$ cat config.mk
export PLATFORM = asap7
export DESIGN_NAME = gaussian_conv
export DESIGN_NICKNAME = d
export VERILOG_FILES = /design/src/rtl/gaussian_conv.sv
export SDC_FILE = /design/constraint.sdc
export NUM_CORES = 1
export LEC_CHECK = 0
export BUFFER_PORTS_ARGS = -buffer_cell BUFx2_ASAP7_75t_R
export CAP_MARGIN = 20
export CORE_ASPECT_RATIO = 0.8
export CORE_MARGIN = 1
export CORE_UTILIZATION = 63
export CORNER = WC
export DETAILED_ROUTE_END_ITERATION = 6
export PLACE_DENSITY_LB_ADDON = 0.3
export SLEW_MARGIN = 20
export SYNTH_ARGS = -nofsm -noshare
export SYNTH_HDL_FRONTEND = slang
export SYNTH_SLANG_ARGS = --single-unit
$ cat constraint.sdc
# times in ps, capacitances in fF
create_clock -name clk -period 2440 [get_ports clk]
set_input_delay 244 -clock clk [delete_from_list [all_inputs] [get_ports clk]]
set_output_delay 244 -clock clk [all_outputs]
set_load 0.5 [all_outputs]
$ cat src/rtl/gaussian_conv.sv
// Separable fixed-point Gaussian blur: raster-scans a source SRAM and writes one rounded K x K result per pixel.
// K*K+2 cycles per pixel; no backpressure, both SRAMs must accept one access every cycle.
module gaussian_conv #(
  parameter int MAX_KERNAL  = 5,
  parameter int X_MAX       = 16,
  parameter int Y_MAX       = 16,
  parameter int PIXEL_DEPTH = 8
) (
  input  logic                     clk,
  input  logic                     n_rst,
  input  logic                     new_trans,
  input  logic [$clog2(X_MAX)-1:0] max_x,
  input  logic [$clog2(Y_MAX)-1:0] max_y,
  input  logic [7:0]               kernel_size,
  input  logic [2:0]               sigma,
  output logic [$clog2(X_MAX):0]   x_addr_img,
  output logic [$clog2(Y_MAX):0]   y_addr_img,
  output logic                     ren_img,
  input  logic [PIXEL_DEPTH-1:0]   rdat_img,
  output logic [$clog2(X_MAX):0]   x_addr_conv,
  output logic [$clog2(Y_MAX):0]   y_addr_conv,
  output logic                     wen_conv,
  output logic [PIXEL_DEPTH-1:0]   wdat_conv,
  output logic                     conv_done
);
  localparam int XW  = $clog2(X_MAX);
  localparam int YW  = $clog2(Y_MAX);
  localparam int AXW = XW + 1;
  localparam int AYW = YW + 1;
  localparam int KW  = $clog2(MAX_KERNAL + 1);
  localparam int ACW = 17;
  localparam logic [ACW-1:0] PMAX = ACW'((1 << PIXEL_DEPTH) - 1);

  typedef enum logic [2:0] {IDLE, READ, LAST, WRITE, DONE} state_t;

  state_t           state;
  logic [2:0]       sig;
  logic [KW-1:0]    ksz, kx, ky;
  logic [XW-1:0]    mx, px;
  logic [YW-1:0]    my, py;
  logic [ACW-1:0]   acc;
  logic [8:0]       pend_w;
  logic             pend_vld;

  // 1-D tap weights; every set sums to 16 so the 2-D product sums to 256.
  function automatic logic [4:0] w1(input logic [KW-1:0] k, input logic [2:0] s, input logic [KW-1:0] i);
    logic [4:0] w;
    w = 5'd0;
    if (k == KW'(1)) begin
      w = 5'd16;
    end else if (k == KW'(3)) begin
      case (s)
        3'd0:    w = (i == KW'(1)) ? 5'd16 : 5'd0;
        3'd1:    w = (i == KW'(1)) ? 5'd8  : 5'd4;
        default: w = (i == KW'(1)) ? 5'd6  : 5'd5;
      endcase
    end else begin
      case (s)
        3'd0:    w = (i == KW'(2)) ? 5'd16 : 5'd0;
        3'd1:    w = (i == KW'(2)) ? 5'd6 : ((i == KW'(0) || i == KW'(4)) ? 5'd1 : 5'd4);
        3'd2:    w = (i == KW'(0) || i == KW'(4)) ? 5'd2 : 5'd4;
        default: w = (i == KW'(2)) ? 5'd4 : 5'd3;
      endcase
    end
    return w;
  endfunction

  function automatic int clamp(input int c, input int hi);
    if (c < 0)  return 0;
    if (c > hi) return hi;
    return c;
  endfunction

  logic [KW-1:0]          k_dec, half, k_end, nkx, nky;
  logic                   tap_last, row_end, pix_last;
  logic [XW-1:0]          npx;
  logic [YW-1:0]          npy;
  logic [AXW-1:0]         rd_x, nxt_x;
  logic [AYW-1:0]         rd_y, nxt_y;
  logic [8:0]             tap_w;
  logic [ACW-1:0]         prod, acc_nxt, rnd, shifted;
  logic [PIXEL_DEPTH-1:0] res;

  always_comb begin
    k_dec    = (kernel_size == 8'd1) ? KW'(1) : ((kernel_size == 8'd3) ? KW'(3) : KW'(MAX_KERNAL));
    half     = ksz >> 1;
    k_end    = ksz - 1'b1;
    tap_last = (kx == k_end) && (ky == k_end);
    nkx      = (kx == k_end) ? '0 : kx + 1'b1;
    nky      = (kx == k_end) ? ky + 1'b1 : ky;
    row_end  = (px == mx);
    pix_last = row_end && (py == my);
    npx      = row_end ? '0 : px + 1'b1;
    npy      = row_end ? py + 1'b1 : py;
    // Addresses are registered, so they are formed from the tap that will be issued next.
    rd_x     = AXW'(clamp(int'(px) + int'(nkx) - int'(half), int'(mx)));
    rd_y     = AYW'(clamp(int'(py) + int'(nky) - int'(half), int'(my)));
    nxt_x    = AXW'(clamp(int'(npx) - int'(half), int'(mx)));
    nxt_y    = AYW'(clamp(int'(npy) - int'(half), int'(my)));
    tap_w    = 9'(w1(ksz, sig, ky)) * 9'(w1(ksz, sig, kx));
    prod     = ACW'(pend_w) * ACW'(rdat_img);
    acc_nxt  = acc + (pend_vld ? prod : '0);
    rnd      = acc_nxt + ACW'(128);
    shifted  = rnd >> 8;
    res      = (shifted > PMAX) ? PMAX[PIXEL_DEPTH-1:0] : shifted[PIXEL_DEPTH-1:0];
  end

  always_ff @(posedge clk or negedge n_rst) begin
    if (!n_rst) begin
      state       <= IDLE;
      sig         <= '0;
      ksz         <= '0;
      mx          <= '0;
      my          <= '0;
      px          <= '0;
      py          <= '0;
      kx          <= '0;
      ky          <= '0;
      acc         <= '0;
      pend_w      <= '0;
      pend_vld    <= 1'b0;
      x_addr_img  <= '0;
      y_addr_img  <= '0;
      ren_img     <= 1'b0;
      x_addr_conv <= '0;
      y_addr_conv <= '0;
      wen_conv    <= 1'b0;
      wdat_conv   <= '0;
      conv_done   <= 1'b0;
    end else begin
      // Read data for the tap issued last cycle arrives now and is folded in here.
      acc      <= acc_nxt;
      pend_vld <= (state == READ);
      pend_w   <= tap_w;
      ren_img  <= 1'b0;
      wen_conv <= 1'b0;
      case (state)
        IDLE, DONE: begin
          if (new_trans) begin
            sig        <= sigma;
            ksz        <= k_dec;
            mx         <= max_x;
            my         <= max_y;
            px         <= '0;
            py         <= '0;
            kx         <= '0;
            ky         <= '0;
            x_addr_img <= '0;
            y_addr_img <= '0;
            ren_img    <= 1'b1;
            conv_done  <= 1'b0;
            state      <= READ;
          end
        end
        READ: begin
          if (tap_last) begin
            state <= LAST;
          end else begin
            kx         <= nkx;
            ky         <= nky;
            x_addr_img <= rd_x;
            y_addr_img <= rd_y;
            ren_img    <= 1'b1;
          end
        end
        LAST: begin
          wen_conv    <= 1'b1;
          wdat_conv   <= res;
          x_addr_conv <= AXW'(px);
          y_addr_conv <= AYW'(py);
          state       <= WRITE;
        end
        WRITE: begin
          acc <= '0;
          kx  <= '0;
          ky  <= '0;
          if (pix_last) begin
            conv_done <= 1'b1;
            state     <= DONE;
          end else begin
            px         <= npx;
            py         <= npy;
            x_addr_img <= nxt_x;
            y_addr_img <= nxt_y;
            ren_img    <= 1'b1;
            state      <= READ;
          end
        end
        default: state <= IDLE;
      endcase
    end
  end
endmodule

# Word level (Yosys, flattened, before mapping)
# Index checks and enable logic that the tools add are counted.
[classes]
n_reduce_logical = 17
mux = 86
magnitude_cmp = 9
n_shift = 0
addsub = 13
eq_ne = 25
bitwise_logic = 0
div = 0
mul = 2
[ops]
columns = ["op", "count"]
rows = [
  ["2-to-1 mux 5 bit", 21],
  ["case mux 5 bit (3 select lines)", 4],
  ["2-to-1 mux 3 bit", 18],
  ["2-to-1 mux 4 bit", 11],
  ["2-to-1 mux 17 bit", 2],
  ["case mux 5 bit (2 select lines)", 2],
  ["equality test 3 x 2 -> 1 bit, second input constant", 6],
  ["2-to-1 mux 1 bit", 18],
  ["case mux 3 bit (3 select lines)", 2],
  ["adder 17 bit", 1],
  ["adder 17 x 8 -> 17 bit, second input constant", 1],
  ["multiplier 9 x 8 -> 17 bit", 1],
  ["case mux 4 bit (2 select lines)", 2],
  ["equality test 3 x 1 -> 1 bit, second input constant", 5],
  ["greater-than comparator 6 x 5 -> 1 bit", 2],
  ["logical NOT 3 bit", 4],
  ["less-than comparator 6 x 1 -> 1 bit, second input constant", 2],
  ["case mux 3 bit (4 select lines)", 1],
  ["subtractor 5 x 2 -> 6 bit", 2],
  ["adder 4 x 3 -> 5 bit", 2],
  ["greater-than comparator 5 bit", 2],
  ["less-than comparator 5 x 1 -> 1 bit, second input constant", 2],
  ["inequality test 2 bit, second input constant", 5],
  ["subtractor 4 x 2 -> 5 bit", 2],
  ["other kinds (22)", 34],
]
[totals]
ramBits = 0
latch_bits = 0
out_inout_bits = 31
memories = 0
inputBits = 30
regBits = 87
rom_bits = 0

# Depth between registers and ports, before layout
# Gate-level depths: netlist (run 1).
[logic_depth]
word_depth = 12
ltp_mapped = 28
ltp_nobuf = 25

# Worst setup path after synthesis (run 1)
# OpenSTA, ideal clock, no wires.
[synth_timing]
kind = "input to register"
from = "in rdat_img[2]"
to = "reg wdat_conv[0]"
required_ps = 2405.9
t_arrival_ps = 1434.6
stages = 23
slack_ps = 971.3
path_buffers = 1
cell_sequence = "BUFx2 AND2x2 AND2x2 FAx1 XOR2x2 FAx1 FAx1 FAx1 NOR2x1 FAx1 INVx1 FAx1 FAx1 XOR2x2 XNOR2x2 INVx1 NAND2x1 NOR3x1 NAND3x2 AOI211x1 AND3x1 XOR2x2 OA22x2"
[synth_via]
elab_chain_len = 6
[synth_rtl]
columns = ["item", "line", "text"]
rows = [
  ["start, declared", "19", "input logic [PIXEL_DEPTH-1:0] rdat_img,"],
  ["multiplier 9 x 8 -> 17 bit (*)", "101", "prod = ACW'(pend_w) * ACW'(rdat_img);"],
  ["2-to-1 mux 17 bit (*)", "102", "acc_nxt = acc + (pend_vld ? prod : '0);"],
  ["adder 17 bit (*)", "102", ""],
  ["adder 17 x 8 -> 17 bit (*)", "103", "rnd = acc_nxt + ACW'(128);"],
  ["greater-than comparator 9 x 8 -> 1 bit", "105", "res = (shifted > PMAX) ? PMAX[PIXEL_DEPTH-1:0] : shifted[PIXEL_DEPTH-1:0];"],
  ["2-to-1 mux 8 bit (*)", "105", ""],
  ["end signal, assigned", "168", "wdat_conv <= res;"],
  ["end, declared", "23", "output logic [PIXEL_DEPTH-1:0] wdat_conv,"],
]
# Every way passes the cells marked *; elsewhere a longest branch is shown, timed or not.
# A chain may end at the register's enable or synchronous reset.

# Worst setup path after layout (run 1)
[layout_timing]
from = "reg pend_w[0]"
to = "reg wdat_conv[2]"
[layout_via]
elab_chain_len = 6
[layout_rtl]
columns = ["item", "line", "text"]
rows = [
  ["start, declared", "42", "logic [8:0] pend_w;"],
  ["start signal, assigned", "134", "pend_w <= tap_w;"],
  ["multiplier 9 x 8 -> 17 bit (*)", "101", ""],
  ["2-to-1 mux 17 bit (*)", "102", ""],
  ["adder 17 bit (*)", "102", ""],
  ["adder 17 x 8 -> 17 bit (*)", "103", ""],
  ["greater-than comparator 9 x 8 -> 1 bit", "105", ""],
  ["2-to-1 mux 8 bit (*)", "105", ""],
]
# Marks and branches as above.

==> qor.yml, run 1 <==
floorplan:
  die_y_um: 14.7
  die-area_um2: 264
  io_pins: 61
  die_w_um: 17.9
  initial_core_util_pct: 64.8
  rows: 46
  core-area_um2: 197
finish:
  antenna_cells: 0
  fillerInstances: 1072
  final_nets: 1183
  area_delta_synth_final_pct: 6.62
  instances_no_fill: 1201
  layout_commonest_cell: "INVx1"
  final_cell_mix: "INVx1 (134), AND2x2 (92), DFFASRHQNx1 (84), TIEHIx1 (84), BUFx2 (62)"
  drive_above_1_share_pct: 36.2
  fin_area_um2: 136
drt:
  avgRoutedWirePerCell_um: 1.86
  vias_per_cell: 7.50
  drc_errors: 0
  first_pass_iters: 4
  wl_um: 2240
  drt_iter0_markers: 296
  vias: 9002
  antenna_left: 0
setup_path:
  crit_arrival_ps: 1555
  r2r-start: "pend_w[0]"
  path_class: "register to register"
  critPathLaunchType: "register"
  cp_max_fo: 10
  cp-end-kind: "register"
  crit_path_start: "pend_w[0]"
  required_ps: 2511
sta:
  setup_viol_count_final: 0
  finClkSkew_ps: 7.55
  max_freq_mhz: 674
  timing.slew.headroom_pct: 28.5
  rsz0062_at_grt: "no"
  tightest_slew_ps: 229
  timing.hold.ws_ps: 83.4
  tns_ps: 0
  period_minus_slack_ps: 1484
  period_share_pct: 60.8
  hold_viol: 0
  drv_slew: 0
place:
  dpl.hpwl_um: 1800
  numPortBuffers: 56
  dp_cells: 1183
  place_congestion: 0.575
  placed_area_um2: 134
synth:
  async_flop_share_pct: 100
  ys_ff_latch: 84
  ys_seq_area_share_pct: 24.9
  ys_types: 50
  synth.cell_area_um2: 128
  synth_area_leaders: "DFFASRHQNx1 (25%), FAx1 (7.8%), AND2x2 (6.3%)"
  synth_ff_type: "DFFASRHQNx1"
  synth_top_area_share_pct: 24.9
  synthCells: 1004
  avgSynthCellArea_um2: 0.127
  synth_top_area_cell: "DFFASRHQNx1"
  yosysWarningCount: 1
cts:
  clk_latency_ps: 100
  cts_tree: "built"
  clk_path_buf_depth: 2
  cts-hold-fix-buffers: 0
  clkSinkCount: 84
  postCtsResizedCells: 0
  cts_setup_buffers: 0
  htree_levels: 3
  cts.root.buffer_cell: "BUFx4"
  clk_pin_slew_ps: 43
  cts_made_buffers: 9
global_routing:
  track_usage_pct: 10.7
  grtUsagem4_pct: 2.89
  grt_first_pass_wirelength_um: 3750
  m3_usage_pct: 19.0
  grt_pass1_vias: 7941
  grt_max_degree: 54
  overflow: 0
  m2_usage_pct: 28.7
  gr-max-usage-layer: "M2"
status:
  status: "finished clean"
hold_path:
  hold_class: "register to register"
  hold_start: "conv_done"
job:
  drv_cap: 0
stage by stage:
step	setup WS (ps)	utilization, %
after floorplan	971	-
after global placement	897	68.0
after detailed placement	880	68.0
after CTS	959	69.0
after global routing	897	69.1
final	956	69.1
logic make-up (layout without fill, tap and decap cells):
family / after synthesis / count (layout) / synth area share, %
AO/OA/AOI/OAI: 240 / 240 / 22.6
flip-flops: 84 / 84 / 24.9
buffers and inverters: 197 / 216 / 8.28
other: 2 / 88 / 0.0685
adder cells (fa/ha/maj): 69 / 69 / 9.89
XOR/XNOR: 85 / 85 / 10.7
AND/OR/NAND/NOR: 327 / 327 / 23.5
layer usage:
metal / wire (um) / vias to the layer above / share of wire [%]
M1: - / 3338 / -
M2: 905 / 5029 / 40
M3: 1000 / 599 / 45
M4: 297 / 36 / 13
M5: 33 / 0 / 1.5
M6: 0 / 0 / 0
M7: 0 / - / 0
sequential cells by signal (all words and copies together) (netlist names):
| name | cells |
|---|---|
| pend_vld | 1 |
| kx | 3 |
| acc | 17 |
| px | 4 |
| py | 4 |
| wen_conv | 1 |
| sig | 3 |
| my | 4 |
| ksz | 3 |
| ky | 3 |
| x_addr_img | 4 |
| state | 3 |
| y_addr_img | 4 |
| wdat_conv | 8 |
| conv_done | 1 |
| mx | 4 |
| y_addr_conv | 4 |
| ren_img | 1 |
| x_addr_conv | 4 |
| pend_w | 8 |
critical path, cell delays in order, from the launching register on:
cell         delay [ps]
DFFASRHQNx1         125
INVx1                79
AND2x2               61
AND2x2               37
FAx1                104
XOR2x2               74
FAx1                 92
FAx1                 70
FAx1                108
NOR2x1               41
FAx1                 45
INVx1                28
FAx1                 66
FAx1                151
NAND2x1              74
NOR3x1               66
NAND3x2              55
AOI211x1             37
AND3x1               41
XOR2x2               62
OA22x2               37
cells in the mapped netlist (all sizes together) (6+ instances only):
master	instances
OR4	15
AND3	34
OR2	28
FA	49
BUF	59
OAI21	26
OA21	37
XOR2	31
INV	138
AO32	6
MAJ	20
AO31	8
AO21	62
NAND2	56
AND2	92
OA22	16
DFFASRHQN	84
AO221	12
AO22	10
OAI22	6
NOR2	58
AOI21	17
OA211	20
XNOR2	54
OR3	25
area by class of cell:
| type | instances | area [um^2] | share of cell area, % |
|---|---|---|---|
| Multi-Input combinational cell | 721 | 85.2 | 62.6 |
| Sequential cell | 84 | 31.8 | 23.4 |
| Inverter | 138 | 6.09 | 4.48 |
| Timing Repair Buffer | 62 | 4.55 | 3.34 |
| Tie cell | 88 | 3.85 | 2.83 |
| Tap cell | 92 | 2.68 | 1.97 |
| Clock buffer | 11 | 1.20 | 0.878 |
| Clock inverter | 5 | 0.744 | 0.546 |
worst paths after layout:
| check | end | slack (ps) | cells past startpoint |
|---|---|---|---|
| min reg2reg | conv_done | 83 | 1 |
| min | conv_done | 83 | 1 |
| max reg2reg | wdat_conv[2] | 956 | 20 |
| max in group asynchronous | wdat_conv[2] | 2060 | 2 |
| min in group asynchronous | my[2] | 178 | 1 |
| max | wdat_conv[2] | 956 | 20 |
Power of run 1 is left out: the tool's default activity adds up to more than one toggle a clock period on the data nets, which glitch-free logic cannot reach.
==> inputs of run 2 (changes only) <==
Settings changed: ABC_AREA from default to 1, CORE_UTILIZATION 63 to 62.
Clock period 2440 ps to 1436 ps, I/O delays scaled along.
==> run 2 against run 1 <==
  * Cell count grew 7.2%
  * Critical path depth grew 5
  * Via count shrank 3.4%
  * Hold slack lost 13 ps
  * Sequential share of layout area shrank 0.39 points
  * Worst setup slack lost 900 ps
  * Sequential cell count is the same
  * Core utilization shrank 0.56 points
  * Synthesized cell count grew 4.3%
  * Critical endpoint is now wdat_conv[4]
==> qor.yml, run 2 <==
drt:
  antenna_left: 0
  wl_um: 2180
  vias: 8698
  first_pass_iters: 4
  drt_iter0_markers: 135
  drc_errors: 0
  vias_per_cell: 6.75
  avgRoutedWirePerCell_um: 1.69
cts:
  clkSinkCount: 84
  cts-hold-fix-buffers: 0
  cts_made_buffers: 9
  cts_tree: "built"
  cts.root.buffer_cell: "BUFx4"
  clk_latency_ps: 96
  htree_levels: 3
  postCtsResizedCells: 0
  clk_pin_slew_ps: 42
  clk_path_buf_depth: 2
global_routing:
  grt_pass1_vias: 8014
  grt_max_degree: 54
  overflow: 0
  track_usage_pct: 10.4
  grt_first_pass_wirelength_um: 3670
synth:
  ys_seq_area_share_pct: 25.1
  synth_fa_ha_area_share_pct: 8.40
  synth_top_area_cell: "DFFASRHQNx1"
  yosysWarningCount: 1
  synth_comb_area_leader: "simple AND/OR/NAND/NOR gates"
  synth.cell_area_um2: 127
  synth_area_leaders: "DFFASRHQNx1 (25%), NOR2x1 (11%), XOR2x2 (9.1%)"
  synth_most_common_cell: "INVx1"
  synth_compound_area_share_pct: 18.6
  synthCells: 1047
  async_flop_share_pct: 100
  avgSynthCellArea_um2: 0.121
  synth_top_area_share_pct: 25.1
  synth_xor_area_share_pct: 10.2
  ys_ff_latch: 84
  ys_types: 43
  synthSimpleGateAreaFrac_pct: 28.6
  synth_ff_type: "DFFASRHQNx1"
  synth_commonest_cells: "INVx1 (182), NOR2x1 (163), DFFASRHQNx1 (84)"
pwr:
  seqPwrFrac_pct: 19.6
  switching_share_pct: 47.5
  p_leak_nw: 1470
  p_per_area_nw_per_um2: 3550
  combPwrFrac_pct: 73.5
  ir_drop_uv: 1340
  power.internal_mw: 0.257
  power_switching_mw: 0.234
  power.total_mw: 0.492
  p_clk_share_pct: 7.0
place:
  dpl.hpwl_um: 1790
  place_congestion: 0.579
  placed_area_um2: 136
  numPortBuffers: 56
sta:
  tightest_slew_ps: 226
  max_freq_mhz: 725
  tns_ps: 0
  period_share_pct: 96.1
  timing.slew.headroom_pct: 29.3
  hold_viol: 0
  finClkSkew_ps: 7.26
  drv_slew: 0
  setup_viol_count_final: 0
  period_minus_slack_ps: 1380
setup_path:
  cpMostUsedCell: "FAx1"
  cp-end-kind: "register"
  crit_arrival_ps: 1445
  required_ps: 1501
  path_class: "register to register"
  cp_max_fo: 8
  critPathLaunchType: "register"
  crit_family: "adder cells"
  cpPeakStageDelay_ps: 110
  path_buf_inv: 4
  crit_path_top_delay_cell: "DFFASRHQNx1"
finish:
  area_delta_synth_final_pct: 9.11
  final_cell_mix: "INVx1 (180), NOR2x1 (163), DFFASRHQNx1 (84), TIEHIx1 (84), NAND2x1 (79)"
  utilization_pct: 68.5
  largest_register: "acc"
  ff_latch_area_um2: 31.8
  antenna_cells: 0
  drive_above_1_share_pct: 26.5
  layout_commonest_cell: "INVx1"
  largestRegisters: "acc x17, pend_w x8, wdat_conv x8"
  fillerInstances: 1108
  fin_area_um2: 138
  final_nets: 1268
  multiInputGateArea_um2: 83.5
  largest_reg_flops: 17
hold_path:
  hold_class: "input pin to register"
status:
  status: "finished clean"
floorplan:
  core-area_um2: 202
  die-area_um2: 266
  io_pins: 61
  die_w_um: 18.0
  die_y_um: 14.8
  initial_core_util_pct: 62.8
  rows: 47
job:
  drv_cap: 0
==> run 2: cell types whose count changed after synthesis, moves of 23 or more <==
cell	delta
NOR2x1	+105
INVx1	+47
AOI21x1	+45
BUFx2	-27
NAND2x1	+23
XNOR2x2	-41
XOR2x2	+41
AND2x2	-28
==> run 2: cell families after synthesis <==
logic type	Yosys count
xor gates and xnor gates	81
DFF	84
adders and majority gates	54
and+or+nand+nor	389
AOI/OAI and AO/OA	212
buffers and inverters	225
other	2
==> run 2: worst register-to-register path, stage by stage, from the launching register on <==
cell and delay [ps]:
DFFASRHQNx1 110, BUFx2 62, NOR2x1 35, AND2x2 44, FAx1 70, BUFx3 42, XOR2x2 53, FAx1 91
FAx1 79, FAx1 108, NOR2x1 42, FAx1 41, INVx1 28, FAx1 60, FAx1 82, BUFx3 42
NAND3x1 33, NOR2x1 42, NAND2x1 36, NOR2x1 34, NAND2x1 42, NOR2x2 36, NAND2x2 32, NOR2x2 23
XOR2x2 62, AOI21x1 24
==> run 2: routing by layer <==
metal / vias up / track usage [%] / wire length [um]
M6: 0 / 0 / 1
M4: 50 / 2.50 / 270
M7: - / 0 / 0
M3: 546 / 19.7 / 1020
M5: 2 / 1.80 / 40
M2: 4753 / 26.9 / 846
M1: 3347 / - / -
==> run 2: final cells by class <==
class	instances	area share, %
multi-input combinational	736	60.3
sequential	84	23.0
inverter	192	6.34
timing repair buffer	78	4.17
tie	88	2.78
tap	94	1.98
clock buffer	12	0.990
clock inverter	4	0.421
==> run 2: worst paths after layout <==
check                           cells past startpoint             to          start  slack, ps
worst max-delay path                               25   wdat_conv[4]      pend_w[0]         56
worst min-delay path                                2          my[3]       max_y[3]         70
worst max register to register                     25   wdat_conv[4]      pend_w[0]         56
worst min register to register                      1  x_addr_img[3]  x_addr_img[3]         85
max in group asynchronous                           2          ky[0]          n_rst       1158
min in group asynchronous                           1  y_addr_img[3]          n_rst         76
==> run 2: what timing repair did <==
action,4_1_cts,5_1_grt
cloned,0,0
setup endpoints to repair,8,8
pin swaps,2,3
setup buffers,2,9
==> run 2: through the flow <==
| stage | hold WS [ps] | std cells | setup WS (ps) |
|---|---|---|---|
| 2_1_floorplan | 81.2 | 1133 | 0.240 |
| 3_3_place_gp | 86.0 | 1261 | -46.0 |
| 3_5_place_dp | 86.2 | 1261 | -75.1 |
| 4_1_cts | 67.8 | 1279 | 0.415 |
| 5_1_grt | 61.9 | 1288 | -2.32 |
| 6_report | 70.2 | 1288 | 56.4 |
==> run 2: power groups by stage <==
| stage | clock (mW) | sequential (mW) | combinational [mW] |
|---|---|---|---|
| after floorplan | 0 | 0.0909 | 0.322 |
| after global placement | 0 | 0.0979 | 0.348 |
| after detailed placement | 0 | 0.0982 | 0.353 |
| after CTS | 0.0346 | 0.0967 | 0.356 |
| after global routing | 0.0364 | 0.0976 | 0.380 |
| final | 0.0342 | 0.0963 | 0.361 |
Note: power is estimated with default switching activity, not from simulation.
